===== src/rtl/alu_control_if.sv =====
// alu_control_if: operand/code inputs and registered result outputs of the execute-stage ALU
interface alu_control_if;
    logic [6:0]  opcode;
    logic [3:0]  func_code;
    logic [31:0] a;
    logic [31:0] b;
    logic [6:0]  alu_ctl;
    logic [31:0] alu_out;
    logic        branch_enable;

    modport master (
        output opcode, func_code, a, b,
        input  alu_ctl, alu_out, branch_enable
    );

    modport slave (
        input  opcode, func_code, a, b,
        output alu_ctl, alu_out, branch_enable
    );
endinterface


===== src/rtl/alu_control.sv =====
// alu_control: RV32I ALU-control decode, 32-bit ALU and branch evaluation with registered outputs
module alu_control (
    input logic clk,
    input logic reset,
    alu_control_if.slave bus
);
    localparam logic [3:0] OP_AND  = 4'b0000;
    localparam logic [3:0] OP_OR   = 4'b0001;
    localparam logic [3:0] OP_ADD  = 4'b0010;
    localparam logic [3:0] OP_SRL  = 4'b0011;
    localparam logic [3:0] OP_SRA  = 4'b0100;
    localparam logic [3:0] OP_SLL  = 4'b0101;
    localparam logic [3:0] OP_SUB  = 4'b0110;
    localparam logic [3:0] OP_SLT  = 4'b0111;
    localparam logic [3:0] OP_XOR  = 4'b1000;
    localparam logic [3:0] OP_SLTU = 4'b1001;
    localparam logic [3:0] OP_PASS = 4'b1010;
    localparam logic [3:0] OP_NOP  = 4'b1111;

    localparam logic [2:0] BR_NONE = 3'b000;
    localparam logic [2:0] BR_EQ   = 3'b001;
    localparam logic [2:0] BR_NE   = 3'b010;
    localparam logic [2:0] BR_LT   = 3'b011;
    localparam logic [2:0] BR_GE   = 3'b100;
    localparam logic [2:0] BR_LTU  = 3'b101;
    localparam logic [2:0] BR_GEU  = 3'b110;

    localparam logic [6:0] OPC_OP     = 7'b0110011;
    localparam logic [6:0] OPC_OP_IMM = 7'b0010011;
    localparam logic [6:0] OPC_LOAD   = 7'b0000011;
    localparam logic [6:0] OPC_STORE  = 7'b0100011;
    localparam logic [6:0] OPC_AUIPC  = 7'b0010111;
    localparam logic [6:0] OPC_JAL    = 7'b1101111;
    localparam logic [6:0] OPC_JALR   = 7'b1100111;
    localparam logic [6:0] OPC_LUI    = 7'b0110111;
    localparam logic [6:0] OPC_BRANCH = 7'b1100011;

    logic [3:0]  op;
    logic [2:0]  br;
    logic [31:0] result;
    logic        taken;
    logic [2:0]  f3;
    logic [4:0]  shamt;
    logic        lt_s;
    logic        lt_u;

    assign f3    = bus.func_code[2:0];
    assign shamt = bus.b[4:0];
    assign lt_s  = $signed(bus.a) < $signed(bus.b);
    assign lt_u  = bus.a < bus.b;

    // Decode opcode and function code into the operation and branch-condition fields
    always_comb begin
        op = OP_NOP;
        br = BR_NONE;
        case (bus.opcode)
            OPC_OP: begin
                case (bus.func_code)
                    4'b0000: op = OP_ADD;
                    4'b1000: op = OP_SUB;
                    4'b0001: op = OP_SLL;
                    4'b0010: op = OP_SLT;
                    4'b0011: op = OP_SLTU;
                    4'b0100: op = OP_XOR;
                    4'b0101: op = OP_SRL;
                    4'b1101: op = OP_SRA;
                    4'b0110: op = OP_OR;
                    4'b0111: op = OP_AND;
                    default: op = OP_NOP;
                endcase
            end
            // Immediate forms ignore instr[30] except to pick arithmetic right shift
            OPC_OP_IMM: begin
                case (f3)
                    3'b000:  op = OP_ADD;
                    3'b001:  op = OP_SLL;
                    3'b010:  op = OP_SLT;
                    3'b011:  op = OP_SLTU;
                    3'b100:  op = OP_XOR;
                    3'b101:  op = bus.func_code[3] ? OP_SRA : OP_SRL;
                    3'b110:  op = OP_OR;
                    default: op = OP_AND;
                endcase
            end
            OPC_LOAD, OPC_STORE, OPC_AUIPC, OPC_JAL, OPC_JALR: op = OP_ADD;
            OPC_LUI: op = OP_PASS;
            OPC_BRANCH: begin
                op = OP_SUB;
                case (f3)
                    3'b000:  br = BR_EQ;
                    3'b001:  br = BR_NE;
                    3'b100:  br = BR_LT;
                    3'b101:  br = BR_GE;
                    3'b110:  br = BR_LTU;
                    3'b111:  br = BR_GEU;
                    default: br = BR_NONE;
                endcase
            end
            default: begin
                op = OP_NOP;
                br = BR_NONE;
            end
        endcase
    end

    // Compute the ALU result for the decoded operation
    always_comb begin
        case (op)
            OP_AND:  result = bus.a & bus.b;
            OP_OR:   result = bus.a | bus.b;
            OP_ADD:  result = bus.a + bus.b;
            OP_SRL:  result = bus.a >> shamt;
            OP_SRA:  result = $signed(bus.a) >>> shamt;
            OP_SLL:  result = bus.a << shamt;
            OP_SUB:  result = bus.a - bus.b;
            OP_SLT:  result = {31'd0, lt_s};
            OP_XOR:  result = bus.a ^ bus.b;
            OP_SLTU: result = {31'd0, lt_u};
            OP_PASS: result = bus.b;
            default: result = 32'd0;
        endcase
    end

    // Evaluate the branch condition; no branch code means not taken
    always_comb begin
        case (br)
            BR_EQ:   taken = bus.a == bus.b;
            BR_NE:   taken = bus.a != bus.b;
            BR_LT:   taken = lt_s;
            BR_GE:   taken = !lt_s;
            BR_LTU:  taken = lt_u;
            BR_GEU:  taken = !lt_u;
            default: taken = 1'b0;
        endcase
    end

    // Register all outputs; reset forces the NOP control word and zero results
    always_ff @(posedge clk) begin
        if (reset) begin
            bus.alu_ctl       <= {BR_NONE, OP_NOP};
            bus.alu_out       <= 32'd0;
            bus.branch_enable <= 1'b0;
        end else begin
            bus.alu_ctl       <= {br, op};
            bus.alu_out       <= result;
            bus.branch_enable <= taken;
        end
    end
endmodule


===== src/flat_wrapper.sv =====
// flat-port wrapper written by rule: the top's interface ports become plain ports
module alu_control_flat 
  (clk, reset, bus_opcode, bus_func_code, bus_a, bus_b, bus_alu_ctl, bus_alu_out, bus_branch_enable);
  alu_control_if bus_i ();
  input logic clk;
  input logic reset;
  input wire logic [$bits(bus_i.opcode)-1:0] bus_opcode;
  input wire logic [$bits(bus_i.func_code)-1:0] bus_func_code;
  input wire logic [$bits(bus_i.a)-1:0] bus_a;
  input wire logic [$bits(bus_i.b)-1:0] bus_b;
  output wire logic [$bits(bus_i.alu_ctl)-1:0] bus_alu_ctl;
  output wire logic [$bits(bus_i.alu_out)-1:0] bus_alu_out;
  output wire logic [$bits(bus_i.branch_enable)-1:0] bus_branch_enable;
  assign bus_i.opcode = bus_opcode;
  assign bus_i.func_code = bus_func_code;
  assign bus_i.a = bus_a;
  assign bus_i.b = bus_b;
  assign bus_alu_ctl = bus_i.alu_ctl;
  assign bus_alu_out = bus_i.alu_out;
  assign bus_branch_enable = bus_i.branch_enable;
  alu_control u_core (.clk(clk), .reset(reset), .bus(bus_i));
endmodule

===== config.mk =====
export PLATFORM = asap7
export DESIGN_NAME = alu_control_flat
export DESIGN_NICKNAME = d
export VERILOG_FILES = /design/src/rtl/alu_control_if.sv /design/src/rtl/alu_control.sv /design/src/flat_wrapper.sv
export SDC_FILE = /design/constraint.sdc
export NUM_CORES = 1
export LEC_CHECK = 0
export BUFFER_PORTS_ARGS = -buffer_cell BUFx2_ASAP7_75t_R
export CELL_PAD_IN_SITES_DETAIL_PLACEMENT = 0
export CELL_PAD_IN_SITES_GLOBAL_PLACEMENT = 1
export CORE_MARGIN = 0.5
export CORE_UTILIZATION = 43
export CORNER = WC
export CTS_CLUSTER_DIAMETER = 50
export DETAILED_ROUTE_END_ITERATION = 16
export PLACE_DENSITY_LB_ADDON = 0.1
export SYNTH_ARGS = -nofsm -noshare
export SYNTH_HDL_FRONTEND = slang
export SYNTH_SLANG_ARGS = --single-unit

===== constraint.sdc =====
# times in ps, capacitances in fF
create_clock -name clk -period 620 [get_ports clk]
set_input_delay 31 -clock clk [delete_from_list [all_inputs] [get_ports clk]]
set_output_delay 31 -clock clk [all_outputs]
set_load 10 [all_outputs]

==> impl_metrics.toml, run 1 <==
[min_path]
hold_start = "bus_func_code[2]"
hold_class = "in -> reg"

[clocking]
clockBufferDepth = 2
cts_setup_buffers = 0
cts.sinks = 40
cts_resized = 0
cts_buffers = 5
cts_tree = "built"
cts_max_level = 2
cts_root_buffer = "BUFx4"
clkTransAtPathRegs_ps = 37
postCtsHoldBufs = 1

[synth]
synthFlopType = "DFFHQNx1"
yosysTopAreaCell = "AO21x1"
synth_top_area_share_pct = 9.48
ys_seq_area_share_pct = 6.45
async_reset_ff_share_pct = 0
netlist_area_um2 = 181
ys_seq_elements = 40
synth_area_leaders = "AO21x1 (9.5%), AND2x2 (8.2%), OA21x2 (8.0%), DFFHQNx1 (6.5%), NAND2x1 (6.3%)"
synth.net_count = 1797
yosysWarnings = 1
synthCells = 1718
synthDistinctLibCells = 52
avgSynthCellArea_um2 = 0.105

[final_layout]
n_antenna_cell = 0
final_layout_size_suffix_gt1_share_pct = 49.5
layout_common_cells = "BUFx2 (257), AO21x1 (195), AND2x2 (169), OA21x2 (141)"
fillers = 2438
nNetsFinal = 1955
final_area_um2 = 198
mostFrequentLayoutCell = "BUFx2"
area_growth_pct = 9.65
finish.utilization_pct = 48.0

[pwr]
powerDensity_nw_per_um2 = 1890
finalPower_uw = 375
leakagePower_uw = 2.48
peakVddDrop_v = 0.00127

[critical_path]
path_buf_inv = 3
crit_slowest_cell = "OR3x1"
crit_path_max_fanout = 7
crit_top_cell = "OA21x2"
startpoint = "bus_func_code[1]"
worstSetupPathType = "in -> reg"
path_cells = "BUFx2 > INVx1 > AND4x1 > NOR3x1 > AND2x2 > OR3x1 > BUFx6f > NAND2x1 > AO32x1 > AO21x1 > OA21x2 > OA21x2"
endpoint_kind = "flip-flop"
max_stage_delay_ps = 77
worstPathRequired_ps = 689
cp-start-kind = "input port"
crit_family = "simple AND/OR/NAND/NOR gates"
crit_arrival_ps = 599

[grt]
m3_usage_pct = 34.4
grt_pass1_vias = 15100
grt.total_usage_pct = 17.0
grt_max_degree = 75
m2_usage_pct = 40.0
globalRoutem4Util_pct = 4.24
grt.overflow.total = 0
grt_pass1_wl_mm = 9.44
top_usage_layer = "M2"

[outcome]
status = "finished, final reports clean"

[timing]
fin_crit_sh_pct = 85.4
setup_tns_ps = 0
max_freq_ghz = 1.89
maxSlewViolCount = 0
period_minus_slack_ps = 529
rsz0062_at_grt = "false"
finalHoldViolations = 0
setup_viol = 0
maxSlewHeadroom_pct = 38.8
worst_slew_pin_slew_ps = 196

[place]
finalWeightedCongestion = 0.679
post_dp_cell_area_um2 = 197
portBuffers = 116
dp_hpwl_mm = 5.57

[routing]
routed_wl_mm = 6.71
wl_m4_um = 822
wl_m2_mm = 2.42
route.m3.wl_mm = 3.25
wl_per_cell_um = 3.31
viasPerCell = 8.88
postRouteAntennaNets = 0
drc = 0
vias = 18000
first_pass_iters = 4
drt_iter0_drc = 529

[floorplanning]
coreArea_um2 = 413
dieArea_um2 = 462
die_w_um = 21.5
fp.dieH_um = 21.5
num_rows = 75
ios = 117
start_util_pct = 43.7

[job]
cap_violations = 0
sequential cells by signal, indices dropped and copies added, names as in the netlist:
register / flops
u_core.bus.alu_ctl: 7
u_core.bus.branch_enable: 1
u_core.bus.alu_out: 32
metrics by stage:
stage	setup slack (ps)	hold slack [ps]	instances
2_1_floorplan	-3.96	47.9	1718
3_3_place_gp	6.90	92.5	2018
3_5_place_dp	3.60	93.2	2018
4_1_cts	101	6.64	2027
5_1_grt	80.9	6.74	2027
6_report	90.6	9.96	2027
cell type report:
type	instances	area, µm²	share of cell area, %
Multi-Input combinational cell	1392	151	76.2
Inverter	139	6.23	3.14
Timing Repair Buffer	298	23.7	12.0
Sequential cell	40	11.7	5.88
Clock buffer	8	1.14	0.574
Tap cell	150	4.37	2.21
logic make-up (layout without fill, tap and decap cells):
kind of cell | after synthesis | after routing | share of synthesized area [%]
AOI/OAI and AO/OA | 662 | 662 | 42.0
xor gates and xnor gates | 91 | 91 | 8.09
adders and majority gates | 55 | 55 | 4.07
buffers and inverters | 286 | 445 | 9.99
DFF | 40 | 40 | 6.45
and+or+nand+nor | 584 | 584 | 29.3
path summary, 6_finish.rpt:
kind	to	slack [ps]	cells after the start
hold / removal	u_core.bus.alu_ctl[6]$_SDFF_PP0_	10	3
setup / recovery	u_core.bus.alu_out[4]$_SDFF_PP0_	91	12
cells in the mapped netlist, types with 7 or more instances:
| cell | number |
|---|---|
| XNOR2x2 | 65 |
| AOI211x1 | 14 |
| OAI21x1 | 36 |
| OA211x2 | 72 |
| AND2x2 | 169 |
| AO32x1 | 31 |
| XOR2x2 | 24 |
| MAJx2 | 53 |
| OA21x2 | 141 |
| DFFHQNx1 | 40 |
| NOR2x1 | 58 |
| AO31x2 | 8 |
| AOI21x1 | 40 |
| INVx1 | 133 |
| NAND2x1 | 130 |
| OAI22x1 | 8 |
| AO211x2 | 7 |
| OR3x1 | 63 |
| AND3x1 | 50 |
| BUFx6f | 7 |
| AND4x1 | 24 |
| AO221x1 | 49 |
| OR4x1 | 23 |
| AO21x1 | 196 |
| AO222x2 | 7 |
| BUFx2 | 120 |
| BUFx3 | 14 |
| AOI22x1 | 10 |
| AO22x1 | 22 |
| OR2x2 | 38 |
power breakdown:
| part | internal, µW | switching, µW |
|---|---|---|
| clock | 27.5 | 22.0 |
| combinational | 123 | 139 |
| sequential | 60.4 | 0.126 |
routing by layer:
layer / share of wire (%) / vias up
M3: 48 / 1487
M4: 12 / 167
M6: 0.089 / 2
M5: 3.0 / 4
M1: - / 6509
M7: 0.075 / -
M2: 36 / 9835
Note: power is estimated with default switching activity, not from simulation.
==> run 2: changes to the inputs <==
CELL_PAD_IN_SITES_DETAIL_PLACEMENT = unset   (was 0)
CELL_PAD_IN_SITES_GLOBAL_PLACEMENT = unset   (was 1)
CORE_ASPECT_RATIO = 1.5   (was unset)
CORE_UTILIZATION = 56   (was 43)
PLACE_DENSITY = 0.8   (was unset)
PLACE_DENSITY_LB_ADDON = unset   (was 0.1)
==> run 2 against run 1 <==
  * Global-route usage is 1.9 points higher
  * Critical path type unchanged
  * Via count rose by 1.8%
  * Sequential power rose by 0.7%
  * Count of clock-buffer cells in the layout did not move
  * Design area shrank 1.2%
  * Critical endpoint is now u_core.bus.alu_out[28]$_SDFF_PP0_
==> impl_metrics.toml, run 2 (same netlist as run 1, synthesis figures left out) <==
[outcome]
status = "finished, final reports clean"

[routing]
routed_wl_mm = 5.86
first_pass_iters = 5
vias = 18300
drt_iter0_drc = 718
wl_per_cell_um = 2.93
viasPerCell = 9.15
postRouteAntennaNets = 0
drc = 0

[clocking]
cts_buffers = 5
cts_tree = "built"
cts_max_level = 2
clkTransAtPathRegs_ps = 25
cts.sinks = 40
cts_resized = 0
cts_root_buffer = "BUFx8"
postCtsHoldBufs = 0
cts_setup_buffers = 0
clockBufferDepth = 2

[final_layout]
seq_area_um2 = 11.7
final_layout_size_suffix_gt1_share_pct = 48.5
stdcell_count = 2002
final_area_um2 = 196
mostFrequentLayoutCell = "BUFx2"
nNetsFinal = 1918
largest_register_ffs = 32
layout_common_cells = "BUFx2 (228), AO21x1 (195), AND2x2 (169), OA21x2 (141)"
area_growth_pct = 8.32
largest-register = "u_core.bus.alu_out"
n_antenna_cell = 0
multi_input_area_um2 = 151
finish.utilization_pct = 61.4
fillers = 1731
reg.largest.list = "u_core.bus.alu_out x32, u_core.bus.alu_ctl x7, u_core.bus.branch_enable x1"

[critical_path]
worstPathRequired_ps = 687
crit_path_max_fanout = 4
cp-endpoint = "u_core.bus.alu_out[28]$_SDFF_PP0_"
worstSetupPathType = "in -> reg"
crit_slowest_cell = "AO221x1"
crit_arrival_ps = 619
path_cells = "BUFx2 > INVx1 > AND2x2 > FAx1 > MAJx2 > OA211x2 > OA211x2 > OR2x2 > AO221x1 > BUFx2 > AOI21x1 > XNOR2x2 > AND2x2 > OA21x2"
max_stage_delay_ps = 61
cp-start-kind = "input port"
endpoint_kind = "flip-flop"
startpoint = "bus_a[0]"

[timing]
maxSlewViolCount = 0
period_minus_slack_ps = 552
setup_viol = 0
max_freq_ghz = 1.81
fin_crit_sh_pct = 89.1
maxSlewHeadroom_pct = 32.5
rsz0062_at_grt = "false"
whs_ps = 9.43
finalHoldViolations = 0
worst_slew_pin_slew_ps = 216

[floorplanning]
dieArea_um2 = 360
num_rows = 81
fp.dieH_um = 23.0
coreArea_um2 = 319
start_util_pct = 56.7
die_w_um = 15.7
ios = 117

[place]
place_inst = 1994
finalWeightedCongestion = 0.696
portBuffers = 116
post_dp_cell_area_um2 = 194
dp_hpwl_mm = 4.84

[grt]
grt.overflow.total = 0
grt_pass1_wl_mm = 8.54
grt.total_usage_pct = 18.9
grt_pass1_vias = 15700
grt_max_degree = 75

[pwr]
peakVddDrop_v = 0.00110
powerDensity_nw_per_um2 = 1950
leakagePower_uw = 2.44

[job]
cap_violations = 0

[min_path]
hold_class = "in -> reg"
==> run 2: changes by cell type in the layout (fill, tap and decap cells not counted), moves of 2 or more <==
cell    delta
BUFx2     -29
BUFx8      +5
BUFx4      -4
BUFx6f     -4
BUFx3      -2
BUFx5      -2
==> run 2: layout make-up <==
type / instances / share of cell area (%)
Multi-Input combinational cell: 1392 / 77.2
Timing Repair Buffer: 261 / 10.5
Sequential cell: 40 / 5.96
Inverter: 139 / 3.18
Tap cell: 162 / 2.41
Clock buffer: 8 / 0.767
==> run 2: critical path, delay by kind of cell <==
kind	cells	cell delay (ps)
compound gates	5	225
fa+ha+maj	2	90
xor+xnor	1	56
buf+inv	3	100
simple gates	3	113
==> run 2: routing by layer <==
| layer | GRT usage [%] | up-vias | wire [µm] | share of wire (%) |
|---|---|---|---|---|
| M1 | - | 6434 | - | - |
| M2 | 38.1 | 9457 | 1540 | 26 |
| M3 | 41.3 | 2060 | 3000 | 51 |
| M4 | 3.43 | 368 | 880 | 15 |
| M5 | 8.18 | 8 | 423 | 7.2 |
| M6 | 0 | 0 | 9 | 0.15 |
| M7 | 0 | - | 0 | 0 |
==> run 2: how the worst min path moves through the flow <==
| stage | startpoint | end | slack, ps | cells past startpoint |
|---|---|---|---|---|
| 2_1_floorplan | reset | u_core.bus.branch_enable$_SDFF_PP0_ | 48 | 2 |
| 3_3_place_gp | reset | u_core.bus.branch_enable$_SDFF_PP0_ | 88 | 3 |
| 3_5_place_dp | reset | u_core.bus.branch_enable$_SDFF_PP0_ | 89 | 3 |
| 4_1_cts | reset | u_core.bus.branch_enable$_SDFF_PP0_ | 9 | 3 |
| 5_1_grt | reset | u_core.bus.branch_enable$_SDFF_PP0_ | 8 | 3 |
| 6_report | reset | u_core.bus.branch_enable$_SDFF_PP0_ | 9 | 3 |
==> run 2: power breakdown <==
group | internal (µW) | switching (µW)
logic | 120 | 136
clock network | 37.7 | 23.9
registers | 60.8 | 0.132
==> run 2: metrics by stage <==
step | worst slack [ps] | setup TNS [ps] | power [µW]
4_1_cts | 71.0 | 0 | 375
3_5_place_dp | -5.24 | -5.24 | 315
3_3_place_gp | 2.29 | 0 | 312
2_1_floorplan | -3.96 | -3.96 | 272
6_report | 67.7 | 0 | 381
5_1_grt | 55.8 | 0 | 388
==> run 3: changes to the inputs <==
PLACE_DENSITY = 0.87   (was 0.8)
==> run 3 against run 2 <==
  * Setup slack worse by 2.4 ps
  * Critical path depth down 1
  * Maximum frequency is 0.43% lower
  * Hold slack better by 1.5 ps
  * Sequential power about the same
  * Flip-flop and latch count unchanged
  * Utilization increased by 0.32 points
==> impl_metrics.toml, run 3 (same netlist as run 1, synthesis figures left out) <==
[floorplanning]
ios = 117
start_util_pct = 56.7
die_w_um = 15.7
coreArea_um2 = 319
dieArea_um2 = 360
fp.dieH_um = 23.0
num_rows = 81

[final_layout]
stdcell_count = 2020
fillers = 1577
final_area_um2 = 197
mostFrequentLayoutCell = "BUFx2"
final_layout_size_suffix_gt1_share_pct = 49.0
reg.largest.list = "u_core.bus.alu_out x32, u_core.bus.alu_ctl x7, u_core.bus.branch_enable x1"
largest_register_ffs = 32
nNetsFinal = 1936
n_antenna_cell = 0
area_growth_pct = 8.88
seq_area_um2 = 11.7
multi_input_area_um2 = 151
layout_common_cells = "BUFx2 (246), AO21x1 (195), AND2x2 (169), OA21x2 (141)"
largest-register = "u_core.bus.alu_out"

[clocking]
postCtsHoldBufs = 0
cts.sinks = 40
clkTransAtPathRegs_ps = 28
cts_resized = 0
clockBufferDepth = 2
cts_setup_buffers = 0
cts_tree = "built"
cts_root_buffer = "BUFx8"
cts_buffers = 5
cts_max_level = 2

[critical_path]
crit_family = "compound AO/OA/AOI/OAI gates"
cp-start-kind = "input port"
worstPathRequired_ps = 673
worstSetupPathType = "in -> reg"
crit_top_cell = "AO21x1"
max_stage_delay_ps = 68
path_cells = "BUFx4 > BUFx6f > BUFx3 > NAND2x1 > OA211x2 > AO21x1 > OR3x1 > OA211x2 > AO21x1 > AOI22x1 > OR4x1 > AO21x1 > OA31x2"
crit_slowest_cell = "BUFx3"
crit_arrival_ps = 607
endpoint_kind = "flip-flop"
startpoint = "bus_b[0]"
path_buf_inv = 3
crit_path_max_fanout = 23

[grt]
grt_pass1_vias = 16100
grt_pass1_wl_mm = 8.49
grt.total_usage_pct = 18.8
grt_max_degree = 49
grt.overflow.total = 0

[place]
dp_hpwl_mm = 4.84
portBuffers = 116
post_dp_cell_area_um2 = 196
finalWeightedCongestion = 0.699
place_ws_ps = 2.51
place_inst = 2012

[outcome]
status = "finished, final reports clean"

[routing]
wl_per_cell_um = 2.89
routed_wl_mm = 5.83
viasPerCell = 9.12
vias = 18400
drc = 0
drt_iter0_drc = 685
postRouteAntennaNets = 0
first_pass_iters = 5

[job]
cap_violations = 0

[timing]
fin_ws_ps = 65.4
maxSlewHeadroom_pct = 31.2
period_minus_slack_ps = 555
fin_crit_sh_pct = 89.5
maxSlewViolCount = 0
max_freq_ghz = 1.80
whs_ps = 11.0
rsz0062_at_grt = "false"
setup_viol = 0
worst_slew_pin_slew_ps = 220
finalHoldViolations = 0

[min_path]
hold_class = "in -> reg"
hold_start = "reset"

[pwr]
peakVddDrop_v = 0.00114
powerDensity_nw_per_um2 = 1910
finalPower_uw = 376
leakagePower_uw = 2.44
-- run 3: path summary, 6_finish.rpt --
kind,to,slack [ps],cells past startpoint
hold / removal,u_core.bus.alu_ctl[6]$_SDFF_PP0_,11,3
setup / recovery,u_core.bus.alu_out[30]$_SDFF_PP0_,65,13
-- run 3: per-stage QoR --
| step | utilization, % | setup TNS, ps |
|---|---|---|
| final | 61.7 | 0 |
| after global routing | 61.7 | 0 |
| after CTS | 61.7 | 0 |
| after detailed placement | 61.3 | 0 |
| after global placement | 61.3 | 0 |
| after floorplan | - | -3.96 |
-- run 3: report_power, final --
group	leakage [µW]	switching, µW	internal [µW]
clock network	0.0227	24.4	28.5
logic	2.31	137	123
registers	0.104	0.169	60.8
total	2.44	161	212
-- run 3: area by class of cell --
cell class / count / share of cell area (%)
multi-input combinational: 1392 / 76.8
clock inverter: 1 / 0.0370
tap: 162 / 2.40
timing repair buffer: 279 / 11.1
inverter: 139 / 3.16
sequential: 40 / 5.93
clock buffer: 7 / 0.585
-- run 3: layer usage --
layer	global-route usage (%)	wire, µm	vias to the layer above
M3	40.2	2900	2113
M2	35.4	1430	9325
M7	0.591	20	-
M5	11.1	573	30
M1	-	-	6470
M6	0.410	22	8
M4	3.68	888	475
